===== config.mk =====
export PLATFORM = asap7
export DESIGN_NAME = trace_trig_sequencer
export DESIGN_NICKNAME = d
export VERILOG_FILES = /design/src/rtl/trace_trig_pkg.sv /design/src/rtl/trig_pulse_timer.sv /design/src/rtl/trace_trig_sequencer.sv
export SDC_FILE = /design/constraint.sdc
export NUM_CORES = 1
export LEC_CHECK = 0
export ABC_CLOCK_PERIOD_IN_PS = 480
export BUFFER_PORTS_ARGS = -buffer_cell BUFx4_ASAP7_75t_R
export CORE_UTILIZATION = 25
export CORNER = TC
export CTS_CLUSTER_DIAMETER = 25
export DETAILED_ROUTE_END_ITERATION = 10
export PLACE_DENSITY_LB_ADDON = 0.2
export SYNTH_ARGS = -nofsm -noshare
export SYNTH_HDL_FRONTEND = slang
export SYNTH_SLANG_ARGS = --single-unit

===== constraint.sdc =====
# times in ps, capacitances in fF
create_clock -name fe_clk -period 480 [get_ports fe_clk]
set_input_delay 96 -clock fe_clk [delete_from_list [all_inputs] [get_ports fe_clk]]
set_output_delay 96 -clock fe_clk [all_outputs]
set_load 2 [all_outputs]

===== src/rtl/trace_trig_pkg.sv =====
// ---------------------------------------------------------------------------
// trace_trig_pkg
// Shared definitions for the trace trigger sequencer:
//   - trig_state_t : sequencer state encoding
//   - DEF_MASK_SLICE_W   : default width of one per-step source mask slice
//   - DEF_WINDOW_SLICE_W : default width of one per-step window slice
//   - DEF_STEPS          : default maximum sequence depth
//   - slice_lo()         : low bit index of slice k in a flattened bus
// ---------------------------------------------------------------------------
package trace_trig_pkg;

  typedef enum logic [2:0] {
    ST_IDLE  = 3'd0,
    ST_WAIT  = 3'd1,
    ST_DELAY = 3'd2,
    ST_PULSE = 3'd3,
    ST_DONE  = 3'd4
  } trig_state_t;

  localparam int DEF_MASK_SLICE_W   = 8;
  localparam int DEF_WINDOW_SLICE_W = 16;
  localparam int DEF_STEPS          = 4;

  // Per-step configuration is packed as consecutive equal-width slices,
  // step 0 in the least significant bits.
  function automatic int slice_lo(input int idx, input int width);
    return idx * width;
  endfunction

endpackage


===== src/rtl/trig_pulse_timer.sv =====
// ---------------------------------------------------------------------------
// trig_pulse_timer
// Loadable down-counter with a zero flag. The sequencer reuses one instance
// for both the post-match delay and the output pulse length.
//
// Ports:
//   fe_clk      in  clock, rising edge
//   reset_n     in  asynchronous active-low reset (count cleared)
//   load        in  load load_value this cycle (wins over dec)
//   load_value  in  value to load
//   dec         in  decrement by one; holds once zero
//   zero        out count is zero
// ---------------------------------------------------------------------------
module trig_pulse_timer #(
  parameter int pCOUNT_WIDTH = 16
) (
  input  logic                    fe_clk,
  input  logic                    reset_n,
  input  logic                    load,
  input  logic [pCOUNT_WIDTH-1:0] load_value,
  input  logic                    dec,
  output logic                    zero
);

  localparam logic [pCOUNT_WIDTH-1:0] CNT_ONE = 1;

  logic [pCOUNT_WIDTH-1:0] count;

  // A load always takes precedence so the sequencer can reload the timer on
  // the same edge it finishes the delay phase. Decrementing saturates at zero
  // so a stray dec never wraps the counter.
  always_ff @(posedge fe_clk or negedge reset_n) begin
    if (!reset_n) begin
      count <= '0;
    end else if (load) begin
      count <= load_value;
    end else if (dec && !zero) begin
      count <= count - CNT_ONE;
    end
  end

  assign zero = (count == '0);

endmodule


===== src/rtl/trace_trig_sequencer.sv =====
// ---------------------------------------------------------------------------
// trace_trig_sequencer
// Multi-step trigger sequencer. Once armed it walks through up to pSTEPS
// match steps; each step matches when any source enabled in that step's
// mask pulses. After the final step it waits I_delay cycles and then drives
// a registered trigger pulse of max(I_width,1) cycles.
//
// Optional feature macro: TRIG_SEQ_TIMEOUT_EN
//   When defined, the I_window port exists and each step has a timeout; a
//   step that sees no match within window[step] cycles sends the sequence
//   back to step 0 (window 0 disables the timeout for that step).
//
// Ports:
//   fe_clk       in  clock, rising edge
//   reset_n      in  asynchronous active-low reset
//   I_arm        in  level arm request
//   I_source     in  trigger source pulses
//   I_step_mask  in  per-step source OR-masks, step k in slice k
//   I_num_steps  in  active step count (0 treated as 1, clamped to pSTEPS)
//   I_delay      in  cycles between final match and pulse
//   I_width      in  pulse length (0 treated as 1)
//   I_window     in  per-step timeout (TRIG_SEQ_TIMEOUT_EN only)
//   O_trig_out   out registered trigger pulse
//   O_armed      out high in WAIT and DELAY
//   O_capturing  out high in PULSE
//   O_done       out high in DONE
//   O_step       out current step index
// ---------------------------------------------------------------------------
module trace_trig_sequencer
  import trace_trig_pkg::*;
#(
  parameter int pNUM_SOURCES = DEF_MASK_SLICE_W,
  parameter int pSTEPS       = DEF_STEPS,
  parameter int pCOUNT_WIDTH = DEF_WINDOW_SLICE_W
) (
  input  logic                             fe_clk,
  input  logic                             reset_n,
  input  logic                             I_arm,
  input  logic [pNUM_SOURCES-1:0]          I_source,
  input  logic [pSTEPS*pNUM_SOURCES-1:0]   I_step_mask,
  input  logic [$clog2(pSTEPS):0]          I_num_steps,
  input  logic [pCOUNT_WIDTH-1:0]          I_delay,
  input  logic [pCOUNT_WIDTH-1:0]          I_width,
`ifdef TRIG_SEQ_TIMEOUT_EN
  input  logic [pSTEPS*pCOUNT_WIDTH-1:0]   I_window,
`endif
  output logic                             O_trig_out,
  output logic                             O_armed,
  output logic                             O_capturing,
  output logic                             O_done,
  output logic [$clog2(pSTEPS)-1:0]        O_step
);

  localparam int STEP_W = $clog2(pSTEPS);
  localparam logic [STEP_W-1:0]       STEP_ONE = 1;
  localparam logic [pCOUNT_WIDTH-1:0] CNT_ONE  = 1;

  trig_state_t             state;
  trig_state_t             next_state;
  logic [STEP_W-1:0]       step;
  logic [STEP_W-1:0]       step_next;
  logic [STEP_W-1:0]       final_step;
  logic [pNUM_SOURCES-1:0] cur_mask;
  logic                    step_match;
  logic                    trig_q;
  logic                    timer_load;
  logic [pCOUNT_WIDTH-1:0] timer_value;
  logic                    timer_dec;
  logic                    timer_zero;
  logic [pCOUNT_WIDTH-1:0] delay_load;
  logic [pCOUNT_WIDTH-1:0] width_load;

  // The last step index is the programmed step count clamped into 1..pSTEPS,
  // minus one, so a zero or oversized count still gives a usable sequence.
  always_comb begin
    final_step = '0;
    if (I_num_steps == '0) begin
      final_step = '0;
    end else if (int'(I_num_steps) >= pSTEPS) begin
      final_step = STEP_W'(pSTEPS - 1);
    end else begin
      final_step = STEP_W'(I_num_steps - 1'b1);
    end
  end

  // Pick out the mask slice for the current step. An all-zero slice can never
  // produce a match, which is how a step is effectively disabled.
  always_comb begin
    cur_mask = '0;
    for (int k = 0; k < pSTEPS; k++) begin
      if (int'(step) == k) begin
        cur_mask = I_step_mask[slice_lo(k, pNUM_SOURCES) +: pNUM_SOURCES];
      end
    end
  end

  assign step_match = |(I_source & cur_mask);

  // The timer is loaded with length-1 because the cycle spent at zero is
  // itself the last cycle of the phase. A zero width still yields one cycle.
  assign delay_load = I_delay - CNT_ONE;
  assign width_load = (I_width == '0) ? '0 : (I_width - CNT_ONE);

`ifdef TRIG_SEQ_TIMEOUT_EN
  logic [pCOUNT_WIDTH-1:0] cur_window;
  logic [pCOUNT_WIDTH-1:0] win_cnt;
  logic                    win_expired;

  // Window slice for the current step, same packing as the masks.
  always_comb begin
    cur_window = '0;
    for (int k = 0; k < pSTEPS; k++) begin
      if (int'(step) == k) begin
        cur_window = I_window[slice_lo(k, pCOUNT_WIDTH) +: pCOUNT_WIDTH];
      end
    end
  end

  assign win_expired = (state == ST_WAIT) && (cur_window != '0) &&
                       (win_cnt == (cur_window - CNT_ONE));

  // Counts unmatched cycles spent on the current step. It restarts whenever
  // the step changes (match or timeout) and is idle outside WAIT.
  always_ff @(posedge fe_clk or negedge reset_n) begin
    if (!reset_n) begin
      win_cnt <= '0;
    end else if ((state != ST_WAIT) || step_match || win_expired) begin
      win_cnt <= '0;
    end else begin
      win_cnt <= win_cnt + CNT_ONE;
    end
  end
`endif

  // State register.
  always_ff @(posedge fe_clk or negedge reset_n) begin
    if (!reset_n) begin
      state <= ST_IDLE;
    end else begin
      state <= next_state;
    end
  end

  // Next-state, step and timer control, plus the state-decoded status
  // outputs. Dropping I_arm aborts while still waiting or delaying, but a
  // pulse that has started always runs to its full width. A match on the
  // same cycle as a timeout wins, since the timeout branch is only reached
  // when there is no match.
  always_comb begin
    next_state  = state;
    step_next   = step;
    timer_load  = 1'b0;
    timer_value = '0;
    timer_dec   = 1'b0;
    O_armed     = 1'b0;
    O_capturing = 1'b0;
    O_done      = 1'b0;

    case (state)
      ST_IDLE: begin
        step_next = '0;
        if (I_arm) begin
          next_state = ST_WAIT;
        end
      end

      ST_WAIT: begin
        O_armed = 1'b1;
        if (!I_arm) begin
          next_state = ST_IDLE;
          step_next  = '0;
        end else if (step_match) begin
          if (step >= final_step) begin
            timer_load = 1'b1;
            if (I_delay == '0) begin
              next_state  = ST_PULSE;
              timer_value = width_load;
            end else begin
              next_state  = ST_DELAY;
              timer_value = delay_load;
            end
          end else begin
            step_next = step + STEP_ONE;
          end
        end
`ifdef TRIG_SEQ_TIMEOUT_EN
        else if (win_expired) begin
          step_next = '0;
        end
`endif
      end

      ST_DELAY: begin
        O_armed = 1'b1;
        if (!I_arm) begin
          next_state = ST_IDLE;
          step_next  = '0;
        end else if (timer_zero) begin
          next_state  = ST_PULSE;
          timer_load  = 1'b1;
          timer_value = width_load;
        end else begin
          timer_dec = 1'b1;
        end
      end

      ST_PULSE: begin
        O_capturing = 1'b1;
        if (timer_zero) begin
          next_state = ST_DONE;
        end else begin
          timer_dec = 1'b1;
        end
      end

      ST_DONE: begin
        O_done = 1'b1;
        if (!I_arm) begin
          next_state = ST_IDLE;
          step_next  = '0;
        end
      end

      default: begin
        next_state = ST_IDLE;
        step_next  = '0;
      end
    endcase
  end

  // Step index and the trigger output. The trigger follows the PULSE state
  // one cycle later, which gives the one-cycle gap between the final match
  // and the first high cycle even with zero delay.
  always_ff @(posedge fe_clk or negedge reset_n) begin
    if (!reset_n) begin
      step   <= '0;
      trig_q <= 1'b0;
    end else begin
      step   <= step_next;
      trig_q <= (state == ST_PULSE);
    end
  end

  trig_pulse_timer #(
    .pCOUNT_WIDTH(pCOUNT_WIDTH)
  ) u_timer (
    .fe_clk    (fe_clk),
    .reset_n   (reset_n),
    .load      (timer_load),
    .load_value(timer_value),
    .dec       (timer_dec),
    .zero      (timer_zero)
  );

  assign O_trig_out = trig_q;
  assign O_step     = step;

endmodule


===== asap7_excerpts/config.mk =====
# Excerpt of asap7/config.mk
# A value set with ?= is a default, which the design's own settings replace.
export DONT_USE_CELLS          = *x1p*_ASAP7* *xp*_ASAP7*
export DONT_USE_CELLS          += SDF* ICG*
export MIN_ROUTING_LAYER       ?= M2
export MIN_CLK_ROUTING_LAYER   ?= M4
export MAX_ROUTING_LAYER       ?= M7

===== asap7_excerpts/tech.lef =====
# Excerpt of asap7/lef/asap7_tech_1x_201209.lef
LAYER M1
  TYPE ROUTING ;
  DIRECTION VERTICAL ;
  PITCH 0.036 ;
  WIDTH 0.018 ;
END M1
LAYER M2
  TYPE ROUTING ;
  DIRECTION HORIZONTAL ;
  WIDTH 0.018 ;
  PITCH 0.045 0.036 ;
END M2
LAYER M3
  TYPE ROUTING ;
  DIRECTION VERTICAL ;
  PITCH 0.036 ;
  WIDTH 0.018 ;
END M3
LAYER M4
  TYPE ROUTING ;
  DIRECTION HORIZONTAL ;
  PITCH 0.048 ;
  WIDTH 0.024 ;
END M4
LAYER M5
  TYPE ROUTING ;
  DIRECTION VERTICAL ;
  PITCH 0.048 ;
  WIDTH 0.024 ;
END M5
LAYER M6
  TYPE ROUTING ;
  DIRECTION HORIZONTAL ;
  PITCH 0.064 ;
  WIDTH 0.032 ;
END M6
LAYER M7
  TYPE ROUTING ;
  DIRECTION VERTICAL ;
  PITCH 0.064 ;
  WIDTH 0.032 ;
  TYPE ROUTING ;
  DIRECTION VERTICAL ;
END M7
# Excerpt of asap7/lef/asap7sc7p5t_28_R_1x_220121a.lef
SITE asap7sc7p5t
  CLASS CORE ;
  SIZE 0.054 BY 0.270 ;
END asap7sc7p5t

===== asap7_excerpts/setRC.tcl =====
# Excerpt of asap7/setRC.tcl
# kohm/um and fF/um, for estimates until the routed wires are extracted.
set_layer_rc -layer M2 -resistance 4.62311E-02 -capacitance 1.84542E-01
set_layer_rc -layer M3 -resistance 3.63251E-02 -capacitance 1.53955E-01
set_layer_rc -layer M4 -resistance 2.03083E-02 -capacitance 1.89434E-01
set_layer_rc -layer M5 -resistance 1.93005E-02 -capacitance 1.71593E-01
set_layer_rc -layer M6 -resistance 1.18619E-02 -capacitance 1.76146E-01
set_layer_rc -layer M7 -resistance 1.25311E-02 -capacitance 1.47030E-01
set_wire_rc -signal -resistance 3.23151E-02 -capacitance 1.73323E-01
set_wire_rc -clock -resistance 5.13971E-02 -capacitance 1.44549E-01

===== asap7_excerpts/cells.lib =====
/* Parts of the Liberty data used for synthesis and timing (excerpt, values as in the source).
   Cells: for some kinds of gate, the type with the most total area after synthesis of run 1. It
   also covers part of the worst setup path after synthesis of run 1. Some of that path's arcs have
   their delay table, with only the index points near the path's slews and loads. Where several
   tables fit an arc's edges, the slowest sets its delay; tables that set no delay on this path are
   left out. Units and nominal conditions, the same in each file, are given once. Everything else is
   left out. */
/* asap7/lib/NLDM/asap7sc7p5t_AO_RVT_TT_nldm_211120.lib.gz */
library (asap7sc7p5t_AO_RVT_TT_nldm_211120) {
  delay_model : table_lookup;
  capacitive_load_unit (1,ff);
  leakage_power_unit : "1pW";
  time_unit : "1ps";
  voltage_unit : "1V";
  nom_temperature : 25;
  nom_voltage : 0.7;
  operating_conditions (PVT_0P7V_25C) {
    process : 1;
    temperature : 25;
    voltage : 0.7;
  }
  lu_table_template (delay_template_7x7_x1) {
    variable_1 : input_net_transition;
    variable_2 : total_output_net_capacitance;
  }
  cell (AO21x1_ASAP7_75t_R) {
    area : 0.08748;
    leakage_power () {
      value : 121.333;
    }
    pin (Y) {
      direction : output;
      function : "(A1 * A2) + (B)";
    }
    pin (A1) {
      direction : input;
      capacitance : 0.556025;
    }
    pin (A2) {
      direction : input;
      capacitance : 0.57002;
    }
    pin (B) {
      direction : input;
      capacitance : 0.570737;
    }
  }
  cell (AO221x1_ASAP7_75t_R) {
    area : 0.1458;
    pin (Y) {
      direction : output;
      function : "(A1 * A2) + (B1 * B2) + (C)";
      timing () {
        related_pin : "C";
        timing_sense : positive_unate;
        timing_type : combinational;
        when : "(A1 * !A2 * B1 * !B2)";
        cell_fall (delay_template_7x7_x1) {
          index_1 ("5, 10");
          index_2 ("0.72, 1.44");
          values ( \
            "29.3357, 32.9187", \
            "30.5744, 34.1732" \
          );
        }
      }
    }
    pin (A1) {
      direction : input;
      capacitance : 0.47191;
    }
    pin (A2) {
      direction : input;
      capacitance : 0.437606;
    }
    pin (B1) {
      direction : input;
      capacitance : 0.517836;
    }
    pin (B2) {
      direction : input;
      capacitance : 0.484954;
    }
    pin (C) {
      direction : input;
      capacitance : 0.481658;
    }
  }
}
/* asap7/lib/NLDM/asap7sc7p5t_INVBUF_RVT_TT_nldm_220122.lib.gz */
library (asap7sc7p5t_INVBUF_RVT_TT_nldm_211120) {
  lu_table_template (delay_template_7x7_x1) {
    variable_1 : input_net_transition;
    variable_2 : total_output_net_capacitance;
  }
  cell (BUFx3_ASAP7_75t_R) {
    area : 0.08748;
    pin (Y) {
      direction : output;
      function : "A";
      timing () {
        related_pin : "A";
        timing_sense : positive_unate;
        timing_type : combinational;
        cell_fall (delay_template_7x7_x1) {
          index_1 ("10, 20");
          index_2 ("1.44, 2.88, 5.76");
          values ( \
            "18.3329, 20.5664, 24.3236", \
            "22.0225, 24.2364, 27.9728" \
          );
        }
      }
    }
    pin (A) {
      direction : input;
      capacitance : 0.62959;
    }
  }
}
/* asap7/lib/NLDM/asap7sc7p5t_OA_RVT_TT_nldm_211120.lib.gz */
library (asap7sc7p5t_OA_RVT_TT_nldm_211120) {
  lu_table_template (delay_template_7x7_x1) {
    variable_1 : input_net_transition;
    variable_2 : total_output_net_capacitance;
  }
  cell (OA211x2_ASAP7_75t_R) {
    area : 0.11664;
    pin (Y) {
      direction : output;
      function : "(A1 * B * C) + (A2 * B * C)";
      timing () {
        related_pin : "B";
        timing_sense : positive_unate;
        timing_type : combinational;
        when : "(A1 * A2 * C)";
        cell_fall (delay_template_7x7_x1) {
          index_1 ("10, 20");
          index_2 ("1.44, 2.88, 5.76");
          values ( \
            "36.8354, 40.8781, 47.2683", \
            "40.1358, 44.159, 50.5925" \
          );
        }
      }
    }
    pin (A1) {
      direction : input;
      capacitance : 0.488092;
    }
    pin (A2) {
      direction : input;
      capacitance : 0.516908;
    }
    pin (B) {
      direction : input;
      capacitance : 0.393812;
    }
    pin (C) {
      direction : input;
      capacitance : 0.404454;
    }
  }
  cell (OA21x2_ASAP7_75t_R) {
    area : 0.10206;
    leakage_power () {
      value : 177.822;
    }
    pin (Y) {
      direction : output;
      function : "(A1 * B) + (A2 * B)";
    }
    pin (A1) {
      direction : input;
      capacitance : 0.554684;
    }
    pin (A2) {
      direction : input;
      capacitance : 0.584891;
    }
    pin (B) {
      direction : input;
      capacitance : 0.572654;
    }
  }
}
/* asap7/lib/NLDM/asap7sc7p5t_SEQ_RVT_TT_nldm_220123.lib */
library (asap7sc7p5t_SEQ_RVT_TT_nldm_220123) {
  cell (DFFASRHQNx1_ASAP7_75t_R) {
    area : 0.37908;
    leakage_power () {
      value : 288.555;
    }
    pin (QN) {
      direction : output;
      function : "IQN";
    }
    pin (CLK) {
      direction : input;
      capacitance : 0.462899;
    }
    pin (D) {
      direction : input;
      capacitance : 0.561679;
    }
    pin (RESETN) {
      direction : input;
      capacitance : 0.73979;
    }
    pin (SETN) {
      direction : input;
      capacitance : 1.07945;
    }
    ff (IQN,IQNN) {
      clear : "!SETN";
      clocked_on : "CLK";
      next_state : "!D";
      preset : "!RESETN";
    }
  }
}
/* asap7/lib/NLDM/asap7sc7p5t_SIMPLE_RVT_TT_nldm_211120.lib.gz */
library (asap7sc7p5t_SIMPLE_RVT_TT_nldm_211120) {
  lu_table_template (delay_template_7x7_x1) {
    variable_1 : input_net_transition;
    variable_2 : total_output_net_capacitance;
  }
  cell (AND2x2_ASAP7_75t_R) {
    area : 0.08748;
    leakage_power () {
      value : 149.786;
    }
    pin (Y) {
      direction : output;
      function : "(A * B)";
    }
    pin (A) {
      direction : input;
      capacitance : 0.483326;
    }
    pin (B) {
      direction : input;
      capacitance : 0.526322;
    }
  }
  cell (OR5x1_ASAP7_75t_R) {
    area : 0.11664;
    pin (Y) {
      direction : output;
      function : "(A) + (B) + (C) + (D) + (E)";
      timing () {
        related_pin : "E";
        timing_sense : positive_unate;
        timing_type : combinational;
        cell_fall (delay_template_7x7_x1) {
          index_1 ("5, 10, 20, 40, 80");
          index_2 ("0.72, 1.44, 2.88");
          values ( \
            "45.4282, 49.9858, 57.2298", \
            "46.5301, 51.051, 58.3369", \
            "48.4148, 52.9409, 60.2208", \
            "51.6454, 56.1852, 63.4548", \
            "56.4926, 61.1164, 68.4875" \
          );
        }
      }
    }
    pin (A) {
      direction : input;
      capacitance : 0.516661;
    }
    pin (B) {
      direction : input;
      capacitance : 0.469667;
    }
    pin (C) {
      direction : input;
      capacitance : 0.468006;
    }
    pin (D) {
      direction : input;
      capacitance : 0.468636;
    }
    pin (E) {
      direction : input;
      capacitance : 0.505944;
    }
  }
  cell (XNOR2x2_ASAP7_75t_R) {
    area : 0.16038;
    leakage_power () {
      value : 236.537;
    }
    pin (Y) {
      direction : output;
      function : "(A * B) + (!A * !B)";
    }
    pin (A) {
      direction : input;
      capacitance : 0.972655;
    }
    pin (B) {
      direction : input;
      capacitance : 0.940348;
    }
  }
}

-- Word level (Yosys, flattened, before mapping)
Index checks and enable logic that the tools add are counted.
- equality and inequality tests: 15
- reductions and logical operators: 14
- bitwise operators: 2
- add/sub/neg operators: 5
- order comparisons: 2
- muxes and demuxes: 43
- operators with widths (operator ; number):
    16-bit two-way mux ; 9
    16-bit zero test ; 3
    16-bit by 1-bit subtractor with 16-bit output, second input constant ; 3
    8-bit two-way mux ; 4
    16-bit one-hot mux with 2 select lines ; 1
    3-bit two-way mux ; 8
    3-bit one-hot mux with 5 select lines ; 1
    2-bit two-way mux ; 6
    1-bit two-way mux ; 11
    3-bit inequality test, second input constant ; 3
    8-bit AND ; 1
    8-bit OR reduction ; 1
    3-bit by 2-bit == test with 1-bit output, second input constant ; 2
    3-bit zero test ; 2
    2-bit inequality test, second input constant ; 3
    2-bit one-hot mux with 3 select lines ; 1
    6-bit AND reduction ; 1
    2-bit == test, second input constant ; 2
    1-bit one-hot mux with 2 select lines ; 2
    4-bit AND reduction ; 1
    2-bit OR reduction ; 2
    3-bit by 1-bit == test with 1-bit output, second input constant ; 1
    3-bit == test, second input constant ; 1
    3-bit >= comparator, second input constant ; 1
    other kinds (11) ; 11
- input bits: 78
- register bits: 22
- output and inout bits: 6
- word-level logic and storage cells: 85

-- Longest topological paths before layout
Gate-level depths: netlist of run 1.
- depth in word-level cells: 11
- depth in mapped cells: 10

-- By module
A second synthesis of run 1 with hierarchy kept.
- cell total of the unflattened synthesis: 341
- area, all modules: 43.201 µm²
- modules (own cells, without submodules) (module ; area each (µm²) ; times used ; cells each):
    trace_trig_sequencer ; 23.765 ; 1 ; 216
    trig_pulse_timer ; 19.435 ; 1 ; 125

-- Worst setup path before layout of run 1
Ideal clock, no wire load.
- path type: input to register
- from: input port I_delay[4]
- to: register u_timer.count[14]
- path slack: 55.9 ps
- setup time: 8.5 ps
- cell stages on the path: 9
- required time: 471.5 ps
- arrival time: 415.6 ps
- cell sequence: OR5x1 > OR5x1 > BUFx3 > OR5x1 > OR2x2 > OA21x2 > AND3x1 > AO221x1 > OA211x2
- word-level cells in the longest chain between the ends: 7
- RTL lines (what ; line ; text):
    from (decl) ; trace_trig_sequencer.sv:42 ; input logic [pCOUNT_WIDTH-1:0] I_delay,
    16-bit by 1-bit subtractor with 16-bit output or 16-bit zero test (tied branches) ; trace_trig_sequencer.sv:101, trace_trig_sequencer.sv:175 ;
    16-bit two-way mux * ; trace_trig_sequencer.sv:175 ; if (I_delay == '0) begin
    16-bit two-way mux * ; trace_trig_sequencer.sv:173 ; if (step >= final_step) begin
    16-bit two-way mux * ; trace_trig_sequencer.sv:172 ; end else if (step_match) begin
    16-bit two-way mux * ; trace_trig_sequencer.sv:169 ; if (!I_arm) begin
    16-bit one-hot mux with 2 select lines * ; trace_trig_sequencer.sv:159 ; case (state)
    16-bit two-way mux * ; trig_pulse_timer.sv:35 ; end else if (load) begin
    to (signal assigned) ; trig_pulse_timer.sv:36 ; count <= load_value;
    to (signal assigned) ; trig_pulse_timer.sv:38 ; count <= count - CNT_ONE;
    to (decl) ; trig_pulse_timer.sv:27 ; logic [pCOUNT_WIDTH-1:0] count;
Every way passes the cells marked *; elsewhere a longest branch is shown, timed or not.
A chain may end at the register's enable or synchronous reset.

-- Worst setup path after layout of run 1
- from: register step[0], in the netlist O_step[0]
- to: register u_timer.count[14]
- word-level cells in the longest chain between the ends: 11
- RTL lines (what ; line ; text):
    from (decl) ; trace_trig_sequencer.sv:60 ; logic [STEP_W-1:0] step;
    from (signal assigned) ; trace_trig_sequencer.sv:239 ; step <= step_next;
    2-bit zero test ; trace_trig_sequencer.sv:91 ; if (int'(step) == k) begin
    8-bit two-way mux (4 in series) ; trace_trig_sequencer.sv:91 ;
    8-bit AND ; trace_trig_sequencer.sv:97 ; assign step_match = |(I_source & cur_mask);
    8-bit OR reduction ; trace_trig_sequencer.sv:97 ;
    16-bit two-way mux or 1-bit two-way mux (tied branches) ; trace_trig_sequencer.sv:172 ;
    16-bit two-way mux or 1-bit two-way mux (tied branches) ; trace_trig_sequencer.sv:169 ;
    16-bit one-hot mux with 2 select lines or 1-bit one-hot mux with 2 select lines (tied branches) ; trace_trig_sequencer.sv:159 ;
    16-bit two-way mux or 2-bit nonzero test (tied branches) ; -- ;
Parallel ways exist; a longest one is shown, timed or not.

-- Cells and area after synthesis of run 1, for the excerpt's cell types
- instances and area (library cell ; number ; total area (µm²)):
    DFFASRHQNx1 ; 22 ; 8.340
    XNOR2x2 ; 26 ; 4.170
    AO21x1 ; 30 ; 2.624
    AND2x2 ; 24 ; 2.100
    OA21x2 ; 15 ; 1.531
    AO221x1 ; 6 ; 0.875
    OA211x2 ; 3 ; 0.350
    OR5x1 ; 3 ; 0.350
    BUFx3 ; 2 ; 0.175
    other types (24) ; 177 ; 17.729
    all cells ; 308 ; 38.243

-- Worst setup path after synthesis of run 1, arc by arc
Ideal clock, no wire load.
- path type: input to register
- arrival at the input port: 96.0 ps
- arc by arc (library cell ; arc ; transitions ; input transition (ps) ; fanout ; load capacitance (fF) ; arc delay (ps)):
    OR5x1 ; E to Y ; fall to fall ; 0.0 ; 4 ; 2.85 ; 56.0
    OR5x1 ; E to Y ; fall to fall ; 31.3 ; 1 ; 0.63 ; 49.7
    BUFx3 ; A to Y ; fall to fall ; 15.5 ; 7 ; 4.92 ; 25.2
    OR5x1 ; E to Y ; fall to fall ; 15.7 ; 3 ; 2.06 ; 55.3
    OR2x2 ; B to Y ; fall to fall ; 25.9 ; 3 ; 1.74 ; 29.8
    OA21x2 ; A1 to Y ; fall to fall ; 12.5 ; 2 ; 1.02 ; 24.7
    AND3x1 ; C to Y ; fall to fall ; 10.0 ; 1 ; 0.48 ; 16.2
    AO221x1 ; C to Y ; fall to fall ; 7.8 ; 1 ; 0.39 ; 28.4
    OA211x2 ; B to Y ; fall to fall ; 10.1 ; 1 ; 0.56 ; 34.4
- arrival time: 415.6 ps
- required time: 471.5 ps
- path slack: 55.9 ps

==> results of run 1 <==
==> power breakdown <==
part	switching, mW	total (mW)	internal [mW]
clock	0.0165	0.0280	0.0115
combinational	0.0899	0.204	0.114
sequential	0.0230	0.104	0.0807
total	0.129	0.336	0.206
==> through the flow <==
step | util | hold WS [ps] | setup WS [ps] | instance area (um^2) | instances
global route | 0.333 | 44.8 | 29.2 | 49.9 | 495
finish | 0.333 | 44.5 | 49.9 | 49.9 | 495
detailed placement | 0.331 | 75.7 | 22.3 | 49.6 | 492
global placement | 0.331 | 75.1 | 26.0 | 49.6 | 492
CTS | 0.333 | 45.7 | 49.6 | 49.9 | 495
floorplan | - | 68.9 | 55.9 | 39.2 | 329
==> cells by family after synthesis <==
group / count (synthesis) / share of synthesized area
and+or+nand+nor: 122 / 0.297
DFF: 22 / 0.218
other: 1 / 0.00114
xor gates and xnor gates: 30 / 0.126
AOI/OAI and AO/OA: 102 / 0.310
buffers and inverters: 31 / 0.0477
==> cell usage after synthesis, types with 7 or more instances <==
library cell	number	share of area
AND2x2	24	0.055
AND3x1	21	0.048
AND4x1	10	0.027
AO21x1	30	0.069
AO22x1	15	0.051
AO32x1	10	0.030
BUFx2	13	0.025
DFFASRHQNx1	22	0.22
INVx1	16	0.018
NAND2x1	15	0.034
NOR2x1	11	0.025
OA21x2	15	0.040
OAI21x1	10	0.030
OR2x2	7	0.016
OR3x1	16	0.037
OR4x1	8	0.021
XNOR2x2	26	0.11
==> flip-flops by register name (all words and copies together), names as in the netlist <==
| register | flops |
|---|---|
| O_trig_out | 1 |
| O_step | 2 |
| u_timer.count | 16 |
| state | 3 |
==> worst max-delay path, stage by stage, from the launching register on <==
cell         delay, ps
DFFASRHQNx1         65
INVx1               53
AO21x1              29
AO22x1              25
AOI211x1            29
NAND3x1             60
AOI21x1             62
NAND2x1             50
OA211x2             37
==> path summary, 6_finish.rpt <==
check,endpoint,cells after the start
setup / recovery,u_timer.count[14],8
hold / removal,O_trig_out,1
setup reg to reg,u_timer.count[14],8
hold reg to reg,u_timer.count[15],2
max in group asynchronous,u_timer.count[0],1
min in group fe_clk,u_timer.count[15],2
==> layer usage <==
| layer | GRT usage | vias up | share of wire |
|---|---|---|---|
| M1 | - | 1324 | - |
| M2 | 0.134 | 1749 | 0.40 |
| M3 | 0.113 | 176 | 0.47 |
| M4 | 0.0124 | 53 | 0.069 |
| M5 | 0.0252 | 0 | 0.061 |
| M6 | 0 | 0 | 0 |
| M7 | 0 | - | 0 |
==> layout make-up <==
class / count / area [um^2] / share of cell area
multi-input combinational: 254 / 28.0 / 0.562
timing repair buffer: 88 / 8.91 / 0.179
inverter: 16 / 0.700 / 0.0140
clock buffer: 3 / 0.306 / 0.00614
tap: 90 / 2.62 / 0.0526
tie: 22 / 0.962 / 0.0193
sequential: 22 / 8.34 / 0.167
==> impl_metrics.toml, run 1 <==
[floorplanning]
fp.coreArea_um2 = 150
ios = 84
die_x_um = 14.4
initial_core_util = 0.256
core.rowCount = 45
die_h_um = 14.4
die_area_um2 = 206

[drt]
vias_per_cell = 6.67
firstDrtPassIters = 4
wl_m2_um = 394
routed_wl_um = 984
m3_length_um = 460
vias = 3302
ant_nets = 0
dr.first_iter.drc_count = 72
avgRoutedWirePerCell_um = 1.99
drc = 0
wl_m4_um = 68

[yosys]
synth_seq_cells = 22
yosysSeqAreaShare = 0.218
synth_async_sr_flop_share = 1.00
mappedNetlistArea_um2 = 38.2
syn_area_per_cell_um2 = 0.124
ys_warn_count = 1
synthFlopType = "DFFASRHQNx1"
synthCells = 308
ys_types = 33

[global_route]
track_usage = 0.0584
grt_pass1_wl_mm = 1.59
grt_pass1_vias = 3264
grt_max_degree = 23
grt-ovfl-total = 0

[worst_setup_path]
crit_start = "O_step[0]"
worstPathArrival_ps = 470
reg2reg_from = "O_step[0]"
rrSetupSlack_ps = 50
cp.required_ps = 519
critPathLaunchType = "flop"
cp-end-kind = "flop"
critPathMaxFanout = 14
crit_type = "reg2reg"

[flow_run]
drv_cap = 0

[final_layout]
drive_above_1_share = 0.430
area_growth_pct = 30.4
nets = 485
layout_commonest_cell = "BUFx4"
fillCellCount = 759
final_cell_mix = "BUFx4, AO21x1, XNOR2x2"
n_antenna_cell = 0

[cts]
clk_path_buf_depth = 2
insertion_delay_ps = 53
cts_tree = "built"
postCtsSetupBuffers = 0
post_cts_resize_count = 0
cts.sinks = 22
cts_hold_buf = 0
clockRootBuffer = "BUFx4"
htree_levels = 1
cts_made_buffers = 3
clk_pin_slew_ps = 24

[timing]
min_period_over_period = 0.896
slew_headroom = 0.680
finalSetupViolations = 0
fin_tns_setup_ps = 0
slew_viol_final = 0
final.min_clock_period_ps = 430
hold_violations = 0
rsz0062_at_grt = "no"
timing.fmax_mhz = 2330
fin_skew_ps = 3.16
worstMarginPinSlew_ps = 102

[power]
powerDensity_nw_per_um2 = 6730
finalPower_mw = 0.336
peakVddDrop_v = 0.00115
power_leakage_nw = 39.1

[placement]
place.port_buffers = 83
post-dp-hpwl_um = 828
gp_congestion = 0.535

[status]
status = "finished clean"

[hold_path]
hold_class = "in2async"
No activity file was read; power rests on OpenSTA's default activity.
==> inputs of run 2 (changes only) <==
PLACE_DENSITY_LB_ADDON = 0.05   (was 0.2)
==> run 2 against run 1 <==
Global-route usage rose by 0.36 points. Largest power group unchanged. Sequential share of layout area did not move. Largest cell class unchanged. Power barely moved. Via count rose by 1.3%. Critical endpoint unchanged.
==> impl_metrics.toml, run 2 (same netlist as run 1, synthesis figures left out) <==
[status]
status = "finished clean"

[timing]
fin_skew_ps = 2.89
slew_headroom = 0.670
slew_viol_final = 0
rsz0062_at_grt = "no"
fin_tns_setup_ps = 0
worstMarginPinSlew_ps = 106
timing.fmax_mhz = 2350
hold_violations = 0
min_period_over_period = 0.886
final.min_clock_period_ps = 425
finalSetupViolations = 0

[power]
peakVddDrop_v = 0.00145
finalPower_mw = 0.336
powerDensity_nw_per_um2 = 6730
power_leakage_nw = 39.1

[drt]
firstDrtPassIters = 3
routed_wl_mm = 1.05
vias = 3344
drc = 0
dr.first_iter.drc_count = 59
m3_length_um = 437
avgRoutedWirePerCell_um = 2.13
wl_m2_um = 471
ant_nets = 0
vias_per_cell = 6.76
wl_m4_um = 95

[global_route]
grt_pass1_wl_mm = 1.64
grt_max_degree = 23
grt-ovfl-total = 0
grt_pass1_vias = 3158
track_usage = 0.0621

[floorplanning]
initial_core_util = 0.256
core.rowCount = 45
die_h_um = 14.4
ios = 84
fp.coreArea_um2 = 150
die_area_um2 = 206
die_x_um = 14.4

[cts]
cts_hold_buf = 0
cts.sinks = 22
insertion_delay_ps = 54
clockRootBuffer = "BUFx4"
post_cts_resize_count = 0
cts_made_buffers = 3
cts_tree = "built"
postCtsSetupBuffers = 0
clk_path_buf_depth = 2
htree_levels = 1
clk_pin_slew_ps = 24

[final_layout]
nets = 485
n_antenna_cell = 0
area_growth_pct = 30.4
layout_commonest_cell = "BUFx4"
final_cell_mix = "BUFx4, AO21x1, XNOR2x2"
top_register = "u_timer.count"
drive_above_1_share = 0.430
largest_reg_flops = 16

[placement]
place.port_buffers = 83
gp_congestion = 0.536
post-dp-hpwl_um = 889

[worst_setup_path]
cp-end-kind = "flop"
critPathMaxFanout = 14
critPathLaunchType = "flop"
crit_type = "reg2reg"
cp.required_ps = 520
rr_worst_depth = 8
worstPathArrival_ps = 465

[hold_path]
hold_class = "in2async"

[flow_run]
drv_cap = 0
-- run 2: through the flow --
step	instances	hold slack (ps)	util	worst slack [ps]	area, um^2
floorplan	329	68.9	-	55.9	39.2
global placement	492	76.4	0.331	27.0	49.6
detailed placement	492	73.8	0.331	25.1	49.6
CTS	495	46.3	0.333	47.7	49.9
global route	495	46.2	0.333	26.5	49.9
finish	495	46.0	0.333	54.6	49.9
-- run 2: per-layer routing --
| metal | part of all wire | up-vias | GRT usage |
|---|---|---|---|
| M7 | 0 | - | 0 |
| M6 | 0 | 0 | 0 |
| M5 | 0.046 | 0 | 0.0238 |
| M4 | 0.090 | 41 | 0.0249 |
| M3 | 0.41 | 162 | 0.105 |
| M2 | 0.45 | 1817 | 0.152 |
| M1 | - | 1324 | - |
-- run 2: power by group --
group          total (mW)  internal (mW)  switching, mW
Clock              0.0283         0.0115         0.0168
Sequential          0.104         0.0807         0.0231
Combinational       0.204          0.114         0.0893
-- run 2: worst paths after layout --
path                                    from           endpoint  slack (ps)
setup / recovery                   O_step[0]  u_timer.count[14]          55
hold / removal                       reset_n   u_timer.count[4]          46
setup reg to reg                   O_step[0]  u_timer.count[14]          55
hold reg to reg            u_timer.count[15]  u_timer.count[15]          75
max in group asynchronous            reset_n         O_trig_out         414
min in group fe_clk        u_timer.count[15]  u_timer.count[15]          75
-- run 2: area by class of cell --
class,instances,area (um^2)
Fill cell,784,99.7
Tie cell,22,0.962
Clock buffer,3,0.306
Timing Repair Buffer,88,8.91
Inverter,16,0.700
Sequential cell,22,8.34
Tap cell,90,2.62
Multi-Input combinational cell,254,28.0
-- run 2: worst max-delay path, cell delays in order (launching register included) --
cell	delay (ps)
DFFASRHQNx1	65
INVx1	52
AO21x1	28
AO22x1	25
AOI211x1	29
NAND3x1	61
AOI21x1	62
NAND2x1	49
OA211x2	36
==> inputs of run 3 (changes only) <==
BUFFER_PORTS_ARGS = unset   (was -buffer_cell BUFx4_ASAP7_75t_R)
DONT_BUFFER_PORTS = 1   (was unset)
PLACE_DENSITY = 0.49   (was unset)
PLACE_DENSITY_LB_ADDON = unset   (was 0.05)
==> run 3 against run 2 <==
Final cell count down 17%. Non-clock buffer count down 83. Global-route usage down 0.85 points. Sequential share of layout area up 3.4 points. Die area unchanged. Cell area down 17%. Clock power down 3%. Core utilization down 5.7 points.
==> impl_metrics.toml, run 3 (same netlist as run 1, synthesis figures left out) <==
[final_layout]
n_antenna_cell = 0
nets = 402
area_growth_pct = 8.27
drive_above_1_share = 0.283
final_cell_mix = "AO21x1, XNOR2x2, AND2x2"
finalInstanceArea_um2 = 41.4
top_register = "u_timer.count"
layout_commonest_cell = "AO21x1"
largest_reg_flops = 16

[worst_setup_path]
path_cells = "INVx1, AO21x1, AO22x1, AOI211x1, NAND3x1, AOI21x1, NAND2x1, OA211x2"
crit_start = "O_step[0]"
cp.required_ps = 519
worstPathArrival_ps = 464
cp-end-kind = "flop"
rr_worst_depth = 8
critPathLaunchType = "flop"
cpMaxStageDelayCell = "DFFASRHQNx1"
endpoint = "u_timer.count[14]"
crit_type = "reg2reg"
critPathMaxFanout = 14
max_stage_delay_ps = 64
reg2reg_to = "u_timer.count[14]"
reg2reg_from = "O_step[0]"
rrSetupSlack_ps = 55

[timing]
worstMarginPinSlew_ps = 111
final.min_clock_period_ps = 425
fin_tns_setup_ps = 0
fin_skew_ps = 3.68
hold_violations = 0
slew_viol_final = 0
slew_headroom = 0.655
min_period_over_period = 0.885
rsz0062_at_grt = "no"
finalSetupViolations = 0
timing.fmax_mhz = 2350

[drt]
vias = 3078
avgRoutedWirePerCell_um = 2.29
vias_per_cell = 7.47
ant_nets = 0
drc = 0
firstDrtPassIters = 3
routed_wl_um = 943
dr.first_iter.drc_count = 93

[cts]
htree_levels = 1
post_cts_resize_count = 0
clockRootBuffer = "BUFx4"
postCtsSetupBuffers = 0
cts.sinks = 22
cts_tree = "built"
insertion_delay_ps = 54
clk_pin_slew_ps = 24
cts_hold_buf = 0
cts_made_buffers = 3
clk_path_buf_depth = 2

[power]
peakVddDrop_v = 0.00114
power_leakage_nw = 28.8
powerDensity_nw_per_um2 = 7390

[placement]
postPlaceCellArea_um2 = 41.1
post-dp-hpwl_um = 782
place.port_buffers = 0
gp_congestion = 0.532

[floorplanning]
die_x_um = 14.4
core.rowCount = 45
die_h_um = 14.4
fp.coreArea_um2 = 150
ios = 84
die_area_um2 = 206
initial_core_util = 0.256

[global_route]
grt_pass1_wl_mm = 1.45
grt-ovfl-total = 0
grt_max_degree = 23
grt_pass1_vias = 2844
track_usage = 0.0536

[status]
status = "finished clean"

[hold_path]
hold_class = "in2async"

[flow_run]
drv_cap = 0
## run 3: where the power goes
part           internal [mW]  leakage (nW)  switching [mW]  total (mW)
Clock                 0.0114         0.358          0.0159      0.0274
Sequential            0.0808          3.65          0.0245       0.105
Combinational         0.0929          24.8          0.0804       0.173
## run 3: cell type report
cell class	count	area (um^2)
Clock buffer	3	0.306
Fill cell	688	108
Inverter	16	0.700
Multi-Input combinational cell	254	28.0
Sequential cell	22	8.34
Tap cell	90	2.62
Tie cell	22	0.962
Timing Repair Buffer	5	0.437
## run 3: through the flow
step                      worst slack [ps]  cells  utilization  hold slack (ps)  power, mW
after global placement                48.0    409        0.275             75.3      0.280
final                                 55.3    412        0.277             15.6      0.306
after detailed placement              45.4    409        0.275             75.3      0.280
after global routing                  38.4    412        0.277             13.4      0.317
after CTS                             58.2    412        0.277             15.4      0.307
after floorplan                       55.9    329            -             68.9      0.263
## run 3: metal layers
layer | track usage | wire length, um | vias up | part of all wire
M1 | - | - | 1158 | -
M2 | 0.114 | 349 | 1661 | 0.37
M3 | 0.102 | 427 | 197 | 0.45
M4 | 0.0194 | 93 | 62 | 0.099
M5 | 0.0274 | 72 | 0 | 0.076
M6 | 0 | 0 | 0 | 0
M7 | 0 | 0 | - | 0
## run 3: worst min-delay path by stage
stage                 startpoint           endpoint  slack (ps)  depth (start not counted)
3_3_place_gp             reset_n   u_timer.count[3]          75                          0
3_5_place_dp             reset_n   u_timer.count[3]          75                          0
6_report                 reset_n  u_timer.count[13]          16                          0
2_1_floorplan  u_timer.count[15]  u_timer.count[15]          69                          2
4_1_cts                  reset_n           state[1]          15                          0
5_1_grt                  reset_n         O_trig_out          13                          0
## run 3: worst max-delay path, delay by kind of cell (launching register included)
kind,cells,cell delay [ps]
AND/OR/NAND/NOR,2,107
flip-flops,1,64
AO/OA/AOI/OAI,5,177
buffers and inverters,1,57
